File: src/rtl/fp_div_seq.sv
// Sequential single-precision divider: restoring divide of the significands, then normalise and flag.
// Latency: out_valid rises 26 edges after capture for normal operands, 1 edge after for zero operands.
// Backpressure: in_ready only in IDLE; the result is held in DONE until out_ready is seen high.
module fp_div_seq (
  input  logic        clk,
  input  logic        rst_n,
  input  logic        in_valid,
  output logic        in_ready,
  input  logic        sign_1,
  input  logic        sign_2,
  input  logic [7:0]  exp_1,
  input  logic [7:0]  exp_2,
  input  logic [22:0] man_1,
  input  logic [22:0] man_2,
  output logic        out_valid,
  input  logic        out_ready,
  output logic        final_sign,
  output logic [7:0]  final_exp,
  output logic [22:0] final_man,
  output logic [2:0]  flags
);

  typedef enum logic [1:0] {IDLE, CALC, NORM, DONE} state_t;

  state_t      state;
  logic        sign_1_r;
  logic        sign_2_r;
  logic [7:0]  exp_1_r;
  logic [7:0]  exp_2_r;
  logic [23:0] div_r;     // divisor significand B
  logic [24:0] rem_r;     // partial remainder, always < 2*B after the shift
  logic [24:0] q_r;       // quotient bits, MSB first
  logic [4:0]  cnt_r;     // CALC iteration index 0..24

  logic        rem_ge;
  logic [24:0] rem_next;
  logic [24:0] rem_shift;
  logic [9:0]  e_calc;

  // One restoring step: subtract when possible, then shift for the next quotient bit
  always_comb begin
    rem_ge    = (rem_r >= {1'b0, div_r});
    rem_next  = rem_ge ? (rem_r - {1'b0, div_r}) : rem_r;
    rem_shift = rem_next << 1;
  end

  // Unbiased exponent difference rebiased; 10 bits two's complement covers -127..381
  always_comb begin
    e_calc = {2'b00, exp_1_r} - {2'b00, exp_2_r} + 10'd126 + {9'd0, q_r[24]};
  end

  // Control FSM with the datapath registers and registered outputs
  always_ff @(posedge clk or negedge rst_n) begin
    if (!rst_n) begin
      state      <= IDLE;
      in_ready   <= 1'b1;
      out_valid  <= 1'b0;
      final_sign <= 1'b0;
      final_exp  <= 8'd0;
      final_man  <= 23'd0;
      flags      <= 3'b000;
      sign_1_r   <= 1'b0;
      sign_2_r   <= 1'b0;
      exp_1_r    <= 8'd0;
      exp_2_r    <= 8'd0;
      div_r      <= 24'd0;
      rem_r      <= 25'd0;
      q_r        <= 25'd0;
      cnt_r      <= 5'd0;
    end else begin
      case (state)
        IDLE: begin
          if (in_valid && in_ready) begin
            sign_1_r <= sign_1;
            sign_2_r <= sign_2;
            exp_1_r  <= exp_1;
            exp_2_r  <= exp_2;
            rem_r    <= {1'b0, |exp_1, man_1};
            div_r    <= {|exp_2, man_2};
            q_r      <= 25'd0;
            cnt_r    <= 5'd0;
            in_ready <= 1'b0;
            // A zero operand needs no division; go straight to result formation
            if (exp_1 == 8'd0 || exp_2 == 8'd0) state <= NORM;
            else                                 state <= CALC;
          end
        end

        CALC: begin
          q_r   <= {q_r[23:0], rem_ge};
          rem_r <= rem_shift;
          cnt_r <= cnt_r + 5'd1;
          if (cnt_r == 5'd24) state <= NORM;
        end

        NORM: begin
          final_sign <= sign_1_r ^ sign_2_r;
          if (exp_2_r == 8'd0) begin
            final_exp <= 8'hFF;
            final_man <= 23'd0;
            flags     <= 3'b001;
          end else if (exp_1_r == 8'd0) begin
            final_exp <= 8'h00;
            final_man <= 23'd0;
            flags     <= 3'b000;
          end else if ($signed(e_calc) >= 10'sd255) begin
            final_exp <= 8'hFF;
            final_man <= 23'd0;
            flags     <= 3'b010;
          end else if ($signed(e_calc) <= 10'sd0) begin
            final_exp <= 8'h00;
            final_man <= 23'd0;
            flags     <= 3'b100;
          end else begin
            final_exp <= e_calc[7:0];
            // Quotient lies in [0.5, 2); drop the leading one, truncate the rest
            final_man <= q_r[24] ? q_r[23:1] : q_r[22:0];
            flags     <= 3'b000;
          end
          out_valid <= 1'b1;
          state     <= DONE;
        end

        DONE: begin
          if (out_ready) begin
            out_valid <= 1'b0;
            in_ready  <= 1'b1;
            state     <= IDLE;
          end
        end

        default: begin
          state    <= IDLE;
          in_ready <= 1'b1;
        end
      endcase
    end
  end

endmodule

File: config.mk
export PLATFORM = asap7
export DESIGN_NAME = fp_div_seq
export DESIGN_NICKNAME = d
export VERILOG_FILES = /design/src/rtl/fp_div_seq.sv
export SDC_FILE = /design/constraint.sdc
export NUM_CORES = 1
export LEC_CHECK = 0
export ABC_AREA = 1
export ABC_CLOCK_PERIOD_IN_PS = 400
export BUFFER_PORTS_ARGS = -buffer_cell BUFx2_ASAP7_75t_R
export CORE_UTILIZATION = 35
export CORNER = BC
export CTS_BUF_LIST = BUFx8_ASAP7_75t_R
export CTS_CLUSTER_DIAMETER = 40
export CTS_CLUSTER_SIZE = 20
export DETAILED_ROUTE_END_ITERATION = 6
export SYNTH_ARGS = -nofsm -noshare
export SYNTH_HDL_FRONTEND = slang
export SYNTH_SLANG_ARGS = --single-unit
File: constraint.sdc
# times in ps, capacitances in fF
create_clock -name clk -period 400 [get_ports clk]
set_input_delay 80 -clock clk [delete_from_list [all_inputs] [get_ports clk]]
set_output_delay 80 -clock clk [all_outputs]
set_load 2 [all_outputs]
* After elaboration in Yosys (flattened, before gate mapping)
Cells that the tools add are included.
** Word-level totals
- Logic and storage cells :: 78
- Register bits after elaboration :: 136
- Bits of input ports :: 68
- Output and inout bits :: 37
** Operators by class
- Reductions and logical operators :: 17
- $lt $le $gt $ge :: 3
- $add $sub $neg :: 5
- Bitwise logic cells :: 1
- Equality and inequality tests :: 7
- Multiplexer cells :: 30
** Operator list (count)
- 23-bit two-way mux :: 5
- 25-bit one-hot mux with 2 select lines :: 2
- 25-bit two-way mux :: 2
- 8-bit logical NOT :: 4
- 8-bit two-way mux :: 4
- 25-bit by 24-bit >= comparator with 1-bit output :: 1
- 24-bit two-way mux :: 1
- 24-bit subtractor :: 1
- 8-bit OR reduction :: 2
- 3-bit two-way mux :: 4
- 10-bit by 1-bit adder with 10-bit output :: 1
- 9-bit by 8-bit adder with 10-bit output (second input constant) :: 1
- 10-bit by 9-bit >= comparator with 1-bit output (second input constant) :: 1
- 10-bit by 1-bit <= comparator with 1-bit output (second input constant) :: 1
- 5-bit one-hot mux with 2 select lines :: 1
- 8-bit by 8-bit subtractor with 9-bit output :: 1
- 2-bit two-way mux :: 4
- 2-bit one-hot mux with 4 select lines :: 1
- 2-bit inequality test (second input constant) :: 3
- 2-bit AND reduction :: 3
- 3-bit AND reduction :: 2
- 2-bit nonzero test :: 3
- 5-bit by 1-bit adder with 5-bit output (second input constant) :: 1
- 5-bit equality test (second input constant) :: 1
- 9 further kinds :: 13

* Logic depth before layout (Yosys ltp)
Gate-level depths: netlist (run 1).
- Depth after elaboration :: 8
- Gate-level depth with buffers :: 16
- Mapped depth without buffers :: 15

* Least setup slack after synthesis (run 1)
Ideal clock, no wire load.
- Path kind :: register to register
- Start :: register exp_1_r[0]
- End :: register final_man[3]
- Stages on the path, launching flop included :: 14
- Path slack :: 90.7 ps
- Data arrival time :: 294.3 ps
- Buffers on the path :: 1
- Clock period less this slack :: 309.3 ps
- Data required time :: 385.0 ps
- Library setup time :: 15.0 ps
- Cells stage by stage :: DFFASRHQNx1 -> NAND2x2 -> FAx1 -> NAND2x1 -> NOR2x1 -> OAI21x1 -> NOR2x2 -> NAND2x2 -> XOR2x1 -> NOR2x1 -> AOI21x1 -> NAND2x2 -> BUFx12f -> OAI21x1
** Between the ends
- Longest elaborated chain between the ends :: 8
- Elaborated cells on any way between the ends :: 10
- Those cells by class :: 3 x add/sub; 2 x order compare; 4 x mux; 1 x reduce/logical
** Ends and longest elaborated chain
- start: declaration :: line 28 : logic [7:0] exp_1_r;
- start signal: assignment :: line 76 : exp_1_r <= exp_1;
- 8-bit by 8-bit subtractor with 9-bit output :: line 49 : e_calc = {2'b00, exp_1_r} - {2'b00, exp_2_r} + 10'd126 + {9'd0, q_r[24]};
- 9-bit by 8-bit adder with 10-bit output :: line 49
- 10-bit by 1-bit adder with 10-bit output :: line 49
- 10-bit by 1-bit <= comparator with 1-bit output :: line 110 : end else if ($signed(e_calc) <= 10'sd0) begin
- 23-bit two-way mux :: line 110
- 23-bit two-way mux :: line 106 : end else if ($signed(e_calc) >= 10'sd255) begin
- 23-bit two-way mux (*) :: line 102 : end else if (exp_1_r == 8'd0) begin
- 23-bit two-way mux (*) :: line 98 : if (exp_2_r == 8'd0) begin
- end signal: assignment :: line 117 : final_man <= q_r[24] ? q_r[23:1] : q_r[22:0];
- end: declaration :: line 19 : output logic [22:0] final_man,
Mark *: on every way between the ends. The rest lies on a longest branch, timed or not.
A chain may end at the register's enable or synchronous reset.

* Final worst setup path (run 1)
- Start :: register exp_1_r[0]
- End :: register final_man[5]
Same word-level chain as after synthesis.

==> run_results.csv, run 1 <==
group,metric,value,unit
die,die_x,21.35,microns
logic_synthesis,synth_cell_types,38,
placed_design,place_inst,1337,
critical_path,r2r_slack,56,ps
critical_path,critPathMaxFanout,23,
critical_path,start_kind,"flip-flop",
timing,finClkSkew,4.688,ps
clock_tree,cts_resized,0,
timing,setup_viol,0,
grt,grt_overflow,0,
timing,relSlewSlack,43.56,%
cells_and_area,fillers,1907,
placed_design,dp_hpwl,2.019,mm
die,rows,71,
grt,grt_max_degree,55,
logic_synthesis,synth-async-reset-ratio,100.0,%
route,vias_per_cell,6.679,
critical_path,crit_type,"flip-flop to flip-flop",
timing,finalSetupTns,0,ps
cells_and_area,area_delta_synth_final,15.14,%
route,ant_nets,0,
critical_path,rr_endpoint,"final_man[5]$_DFFE_PN0P_",
clock_tree,cts_buffers,17,
clock_tree,ctsRootBufferMaster,"BUFx8",
cells_and_area,fin_cells,1369,
timing,drv_slew,0,
clock_tree,clock_latency,50,ps
grt,grt_pass1_wl,4.383,mm
worst_hold_path,min_to,"flags[2]$_DFFE_PN0P_",
critical_path,cp-end-kind,"flip-flop",
placed_design,gp_congestion,0.5372,
cells_and_area,drive_gt1_share,23.39,%
critical_path,worstPathRequired,433,ps
timing,timing.fmax,2903,MHz
clock_tree,cts_tree,"built",
critical_path,reg2reg_depth,12,
route,routed_wl,2.709,mm
critical_path,cp_data_arrival_time,378,ps
die,die-area,456.0,sq um
timing,tightestPinTransition,180.6,ps
cells_and_area,diodes,0,
cells_and_area,fin_nets,1284,
run_status,outcome,"complete, no violations",
route,wl_per_cell,1.979,microns
timing,hold_violations,0,
timing,fin_crit_sh,86.11,%
placed_design,post_dp_cell_area,146.5,sq um
timing,rsz0062_at_grt,"no",
logic_synthesis,yosysWarnings,1,
clock_tree,clk_path_buf_depth,2,
timing,min_period,344.4,ps
cells_and_area,final_common_cell,"AO21x1",
logic_synthesis,synth-seq-cells,136,
placed_design,io_buffers,104,
clock_tree,clock_tree.htree_level_count,4,
logic_synthesis,syn_area_per_cell,0.1328,sq um
worst_hold_path,holdPathStages,1,
logic_synthesis,ys.flop_type,"DFFASRHQNx1",
grt,grt_util_all_layers,7.420,%
route,via_count,9144,
die,coreArea,369.6,sq um
clock_tree,post_cts.repair.setup_buffers,0,
grt,grt_pass1_vias,8638,
logic_synthesis,yosysSeqAreaShare,39.33,%
die,die_y,21.35,microns
critical_path,r2r-start,"exp_1_r[0]$_DFFE_PN0P_",
clock_tree,cts_hold_buffers,0,
critical_path,crit_start,"exp_1_r[0]$_DFFE_PN0P_",
worst_hold_path,hp-start,"flags[2]$_DFFE_PN0P_",
clock_tree,clock-sinks,136,
die,ios,105,
logic_synthesis,syn_inst,987,
route,drcViolationCount,0,
logic_synthesis,synth_area,131.1,sq um
route,drtIter0Drc,174,
flow_run,max-cap-violations,0,
die,initial_utilization,35.47,%
clock_tree,clk_pin_slew,13,ps
route,dr.pass1.iters,4,
cells_and_area,fin_area,150.9,sq um
cells_and_area,final_cell_mix,"AO21x1, INVx1, DFFASRHQNx1, TIEHIx1, BUFx2",
worst_hold_path,hold_path_class,"flip-flop to flip-flop",
[synth_stat cells (8+ instances only)]
library cell	number	area, sq um
AO21x1	167	14.61
INVx1	142	6.211
DFFASRHQNx1	136	51.55
NOR2x1	76	6.648
AOI21x1	69	8.048
OAI21x1	69	8.048
BUFx2	45	3.281
NAND2x1	43	3.762
AND2x2	36	3.149
AND3x1	33	2.887
XOR2x2	32	5.132
AO32x1	29	3.383
XNOR2x2	20	3.208
OA21x2	16	1.633
AOI22x1	13	1.895
INVx2	8	0.4666
MAJx2	8	1.050
[critical path: stages, from the launching register on]
cell         delay (ps)
DFFASRHQNx1          57
NAND2x2              18
FAx1                 51
NAND2x1              29
NOR2x1               16
OAI21x1              13
NOR2x2               15
NAND2x2              13
XOR2x1               20
NOR2x1               12
AOI21x1              19
NAND2x2              37
OAI21x1              17
[how the worst max path moves through the flow]
stage	to	slack [ps]	depth (start not counted)
final	final_man[5]$_DFFE_PN0P_	56	12
after global routing	final_man[9]$_DFFE_PN0P_	34	12
after CTS	final_man[4]$_DFFE_PN0P_	56	12
after detailed placement	final_man[4]$_DFFE_PN0P_	56	12
after global placement	final_man[4]$_DFFE_PN0P_	63	12
after floorplan	final_man[3]$_DFFE_PN0P_	91	13
[per-layer routing]
metal | track usage [%] | up-vias | wire length, microns
M3 | 15.29 | 383 | 1360
M7 | 0 | - | 0
M5 | 1.998 | 0 | 75
M6 | 0 | 0 | 0
M1 | - | 3605 | -
M2 | 16.98 | 5087 | 1096
M4 | 1.868 | 69 | 177
[layout make-up]
class | instances | area [sq um] | share of cell area, %
tap | 142 | 4.141 | 2.743
clock buffer | 17 | 2.974 | 1.971
inverter | 150 | 6.678 | 4.424
multi-input combinational | 650 | 68.76 | 45.56
tie | 136 | 5.949 | 3.941
timing repair buffer | 123 | 9.433 | 6.250
clock inverter | 15 | 1.443 | 0.9563
sequential | 136 | 51.55 | 34.16
[cell families after synthesis]
group,Yosys count,synth area share (%)
buffers and inverters,200,8.197
adder cells (fa/ha/maj),10,1.112
XOR/XNOR,55,6.762
other,1,0.03337
AND/OR/NAND/NOR,213,14.88
flip-flops,136,39.33
AO/OA/AOI/OAI,372,29.69
[flip-flops by register name, indices dropped and copies added, names as in the netlist, 2 cells and up]
| register | cells |
|---|---|
| final_man | 23 |
| div_r | 24 |
| exp_1_r | 8 |
| flags | 3 |
| final_exp | 8 |
| cnt_r | 5 |
| rem_r | 25 |
| exp_2_r | 8 |
| q_r | 25 |
| state | 2 |
[through the flow]
step | hold WS (ps) | setup slack, ps | utilization [%]
final | 41.03 | 55.57 | 40.84
after global routing | 39.68 | 34.25 | 40.84
after CTS | 39.07 | 56.48 | 40.84
after detailed placement | 40.90 | 56.33 | 39.65
after global placement | 40.60 | 63.28 | 39.65
after floorplan | 38.01 | 90.72 | -
Power of run 1 is left out: the tool's default activity adds up to more than one toggle a clock period on the data nets, which glitch-free logic cannot reach.
==> run 2, diff against run 1 <==
--- a/config.mk
+++ b/config.mk
@@ -14,6 +14,7 @@
 export CTS_CLUSTER_DIAMETER = 40
 export CTS_CLUSTER_SIZE = 20
 export DETAILED_ROUTE_END_ITERATION = 6
+export RECOVER_POWER = 25
 export SYNTH_ARGS = -nofsm -noshare
 export SYNTH_HDL_FRONTEND = slang
 export SYNTH_SLANG_ARGS = --single-unit
==> run_results.csv, run 2 (synthesis results as in run 1) <==
group,metric,value,unit
cells_and_area,area_delta_synth_final,15.07,%
timing,finalSetupTns,0,ps
route,drtIter0Drc,177,
timing,fin_crit_sh,86.53,%
timing,tightestPinTransition,229.2,ps
critical_path,rr_endpoint,"final_man[5]$_DFFE_PN0P_",
die,die_x,21.35,microns
die,rows,71,
clock_tree,clock-sinks,136,
placed_design,gp_congestion,0.5372,
cells_and_area,final_cell_mix,"AO21x1, INVx1, DFFASRHQNx1, TIEHIx1, BUFx2",
die,die-area,456.0,sq um
grt,grt_util_all_layers,7.420,%
route,routed_wl,2.711,mm
critical_path,reg2reg_depth,12,
critical_path,slowest_stage,"DFFASRHQNx1",
placed_design,dp_hpwl,2.019,mm
critical_path,critPathMaxFanout,23,
critical_path,crit_top_cell,"NAND2x2",
cells_and_area,final_common_cell,"AO21x1",
route,via_count,9146,
placed_design,io_buffers,104,
route,dr.pass1.iters,4,
critical_path,cp-end-kind,"flip-flop",
timing,relSlewSlack,28.37,%
timing,min_period,346.1,ps
grt,grt_max_degree,55,
route,drcViolationCount,0,
die,initial_utilization,35.47,%
timing,drv_slew,0,
grt,grt_overflow,0,
route,vias_per_cell,6.681,
clock_tree,post_cts.repair.setup_buffers,0,
flow_run,max-cap-violations,0,
critical_path,start_kind,"flip-flop",
worst_hold_path,holdPathStages,1,
die,coreArea,369.6,sq um
timing,finClkSkew,4.688,ps
worst_hold_path,min_to,"flags[2]$_DFFE_PN0P_",
route,wl_per_cell,1.980,microns
critical_path,cp_data_arrival_time,380,ps
cells_and_area,diodes,0,
timing,fin_hold_ws,41.03,ps
timing,rsz0062_at_grt,"no",
die,ios,105,
clock_tree,ctsRootBufferMaster,"BUFx8",
die,die_y,21.35,microns
cells_and_area,fillers,1909,
timing,timing.fmax,2889,MHz
clock_tree,clock_tree.htree_level_count,4,
cells_and_area,fin_nets,1284,
timing,hold_violations,0,
critical_path,path_cells,"NAND2x2, FAx1, NAND2x1, NOR2x1, OAI21x1, NOR2x2, NAND2x2, XOR2x1, NOR2x1, AOI21x1, NAND2x2, OAI21x1",
clock_tree,cts_hold_buffers,0,
cells_and_area,drive_gt1_share,23.39,%
cells_and_area,largestRegisters,"q_r (25), rem_r (25), div_r (24)",
critical_path,r2r-start,"exp_1_r[0]$_DFFE_PN0P_",
clock_tree,cts_resized,0,
worst_hold_path,hp-start,"flags[2]$_DFFE_PN0P_",
critical_path,crit_type,"flip-flop to flip-flop",
worst_hold_path,hold_path_class,"flip-flop to flip-flop",
run_status,outcome,"complete, no violations",
clock_tree,clock_latency,50,ps
grt,grt_pass1_wl,4.383,mm
grt,grt_pass1_vias,8638,
critical_path,worstPathRequired,433,ps
clock_tree,clk_pin_slew,13,ps
clock_tree,cts_tree,"built",
clock_tree,clk_path_buf_depth,2,
critical_path,cpPeakStageDelay,57,ps
critical_path,r2r_slack,54,ps
timing,setup_viol,0,
route,ant_nets,0,
clock_tree,cts_buffers,17,
[run 2: area by class of cell]
type / count / area [sq um] / area share (%)
clock buffers: 17 / 2.974 / 1.972
tie cells: 136 / 5.949 / 3.944
clock inverters: 15 / 1.443 / 0.9569
flip-flops and latches: 136 / 51.55 / 34.18
well taps: 142 / 4.141 / 2.745
multi-input cells: 650 / 68.76 / 45.58
repair buffers: 123 / 9.346 / 6.196
inverters: 150 / 6.678 / 4.427
[run 2: worst max path at each step]
stage                      startpoint                        to  slack (ps)  cells after the start
2_1_floorplan  exp_1_r[0]$_DFFE_PN0P_  final_man[3]$_DFFE_PN0P_          91                     13
3_3_place_gp   exp_1_r[0]$_DFFE_PN0P_  final_man[4]$_DFFE_PN0P_          63                     12
3_5_place_dp   exp_1_r[0]$_DFFE_PN0P_  final_man[4]$_DFFE_PN0P_          56                     12
4_1_cts        exp_1_r[0]$_DFFE_PN0P_  final_man[4]$_DFFE_PN0P_          56                     12
5_1_grt        exp_1_r[0]$_DFFE_PN0P_  final_man[9]$_DFFE_PN0P_          34                     12
6_report       exp_1_r[0]$_DFFE_PN0P_  final_man[5]$_DFFE_PN0P_          54                     12
[run 2: stage by stage]
step                area [sq um]  util (%)  instances  setup WS (ps)
finish                     150.8     40.82       1369          53.88
global route               150.8     40.82       1369          34.25
CTS                        150.9     40.84       1369          56.48
detailed placement         146.5     39.65       1337          56.33
global placement           146.5     39.65       1337          63.28
floorplan                  137.0         -       1122          90.72
[run 2: worst max-delay path: cells and delay by family (launching register included)]
kind	cells	cell delay (ps)
AND/OR/NAND/NOR	7	139
flip-flops	1	57
adder cells (fa/ha/maj)	1	51
AO/OA/AOI/OAI	3	50
XOR/XNOR	1	20
[run 2: per-layer routing]
| metal | part of all wire (%) | routed length [microns] | track usage (%) |
|---|---|---|---|
| M4 | 6.5 | 175 | 1.868 |
| M3 | 50 | 1360 | 15.29 |
| M7 | 0 | 0 | 0 |
| M6 | 0 | 0 | 0 |
| M5 | 2.8 | 75 | 1.998 |
| M2 | 41 | 1100 | 16.98 |
Power of run 2 is left out for the same reason.
==> run 3, diff against run 2 <==
--- a/config.mk
+++ b/config.mk
@@ -7,7 +7,7 @@
 export LEC_CHECK = 0
 export ABC_AREA = 1
 export ABC_CLOCK_PERIOD_IN_PS = 400
-export BUFFER_PORTS_ARGS = -buffer_cell BUFx2_ASAP7_75t_R
+export BUFFER_PORTS_ARGS = -buffer_cell BUFx4_ASAP7_75t_R
 export CORE_UTILIZATION = 35
 export CORNER = BC
 export CTS_BUF_LIST = BUFx8_ASAP7_75t_R
==> constraint.sdc (replaced) <==
# times in ps, capacitances in fF
create_clock -name clk -period 400 [get_ports clk]
set_input_delay 80 -clock clk [delete_from_list [all_inputs] [get_ports clk]]
set_output_delay 80 -clock clk [all_outputs]
set_load 10 [all_outputs]
==> run_results.csv, run 3 (synthesis results as in run 1) <==
group,metric,value,unit
cells_and_area,fin_nets,1285,
clock_tree,post_cts.repair.setup_buffers,0,
die,rows,71,
critical_path,rr_endpoint,"final_man[4]$_DFFE_PN0P_",
die,coreArea,369.6,sq um
clock_tree,clk_path_buf_depth,2,
placed_design,io_buffers,104,
grt,grt_util_all_layers,7.403,%
cells_and_area,diodes,0,
cells_and_area,drive_gt1_share,23.62,%
flow_run,max-cap-violations,0,
clock_tree,ctsRootBufferMaster,"BUFx8",
die,ios,105,
route,via_count,9120,
worst_hold_path,holdPathStages,1,
placed_design,dp_hpwl,2.014,mm
cells_and_area,area_delta_synth_final,17.85,%
timing,finClkSkew,3.674,ps
critical_path,crit_top_cell,"NAND2x2",
grt,grt_max_degree,70,
route,dr.pass1.iters,3,
clock_tree,cts_hold_buffers,0,
grt,grt_overflow,0,
cells_and_area,fillers,1933,
route,vias_per_cell,6.657,
worst_hold_path,hold_path_class,"flip-flop to flip-flop",
critical_path,critPathMaxFanout,23,
critical_path,path_cells,"NAND2x2, FAx1, NAND2x1, NOR2x1, OAI21x1, NOR2x2, NAND2x2, XOR2x1, NOR2x1, AOI21x1, NAND2x2, OAI21x1",
critical_path,slowest_stage,"DFFASRHQNx1",
worst_hold_path,hp-start,"flags[2]$_DFFE_PN0P_",
cells_and_area,fin_area,154.5,sq um
route,drtIter0Drc,179,
clock_tree,clock_latency,50,ps
cells_and_area,seqCellArea,51.55,sq um
placed_design,place_inst,1338,
clock_tree,cts_resized,0,
die,die_x,21.35,microns
critical_path,reg2reg_depth,12,
route,ant_nets,0,
clock_tree,cts_buffers,17,
timing,drv_slew,0,
worst_hold_path,min_to,"flags[2]$_DFFE_PN0P_",
die,initial_utilization,35.47,%
route,drcViolationCount,0,
die,die-area,456.0,sq um
grt,grt_pass1_vias,8753,
timing,hold_violations,0,
critical_path,worstPathRequired,434,ps
timing,fin_crit_sh,85.71,%
timing,relSlewSlack,26.25,%
critical_path,crit_family,"simple AND/OR/NAND/NOR gates",
timing,tightestPinTransition,236.0,ps
placed_design,gp_congestion,0.5431,
critical_path,cp-end-kind,"flip-flop",
clock_tree,clock-sinks,136,
placed_design,post_dp_cell_area,149.6,sq um
cells_and_area,multi_input_area,68.76,sq um
cells_and_area,post-route-util,41.80,%
cells_and_area,largestRegisters,"q_r (25), rem_r (25), div_r (24)",
timing,rsz0062_at_grt,"no",
die,die_y,21.35,microns
critical_path,r2r-start,"exp_1_r[0]$_DFFE_PN0P_",
timing,timing.fmax,2917,MHz
timing,setup_viol,0,
clock_tree,clock_tree.htree_level_count,4,
critical_path,cp_data_arrival_time,377,ps
critical_path,crit_buf_inv,0,
clock_tree,clk_pin_slew,14,ps
cells_and_area,final_cell_mix,"AO21x1, INVx1, DFFASRHQNx1, TIEHIx1, BUFx4",
timing,min_period,342.9,ps
timing,finalSetupTns,0,ps
grt,grt_pass1_wl,4.379,mm
critical_path,r2r_slack,57,ps
cells_and_area,final_common_cell,"AO21x1",
critical_path,crit_type,"flip-flop to flip-flop",
route,wl_per_cell,1.947,microns
cells_and_area,fin_cells,1370,
run_status,outcome,"complete, no violations",
critical_path,start_kind,"flip-flop",
critical_path,cpPeakStageDelay,57,ps
route,routed_wl,2.668,mm
clock_tree,cts_tree,"built",
run 3: cell types whose count changed in the layout (fill, tap and decap cells not counted):
cell / previous run / this run
BUFx4: 0 / 103
INVx3: 2 / 1
BUFx3: 16 / 17
BUFx6f: 2 / 1
BUFx2: 105 / 3
INVx4: 3 / 4
INVx1: 144 / 142
CKINVDCx6p67: 0 / 2
run 3: cell type report:
cell class | instances | share of cell area, %
clock inverters | 15 | 1.340
well taps | 142 | 2.680
flip-flops and latches | 136 | 33.37
multi-input cells | 650 | 44.51
inverters | 150 | 4.322
tie cells | 136 | 3.851
clock buffers | 17 | 1.925
repair buffers | 124 | 8.003
run 3: stage by stage:
stage	setup slack, ps	hold WS, ps
global route	39.33	42.81
detailed placement	58.18	41.21
global placement	62.50	40.73
floorplan	90.72	38.01
finish	57.15	41.01
CTS	56.17	41.40
run 3: worst max-delay path by stage:
stage | end | cells after the start | from | slack [ps]
floorplan | final_man[3]$_DFFE_PN0P_ | 13 | exp_1_r[0]$_DFFE_PN0P_ | 91
global placement | final_man[5]$_DFFE_PN0P_ | 12 | exp_1_r[0]$_DFFE_PN0P_ | 63
detailed placement | final_man[5]$_DFFE_PN0P_ | 12 | exp_1_r[0]$_DFFE_PN0P_ | 58
CTS | final_man[5]$_DFFE_PN0P_ | 12 | exp_1_r[0]$_DFFE_PN0P_ | 56
global route | final_man[6]$_DFFE_PN0P_ | 12 | exp_1_r[0]$_DFFE_PN0P_ | 39
finish | final_man[4]$_DFFE_PN0P_ | 12 | exp_1_r[0]$_DFFE_PN0P_ | 57
run 3: metal layers:
layer  up-vias  GRT usage [%]  wire, microns  part of all wire [%]
M7           -              0              0                     0
M6           0              0              0                     0
M5           0          1.803             72                   2.7
M4          72          2.354            189                   7.1
M3         328          15.12           1330                    50
M2        5115          16.82           1076                    40
M1        3605              -              -                     -
Power of run 3 is left out for the same reason.
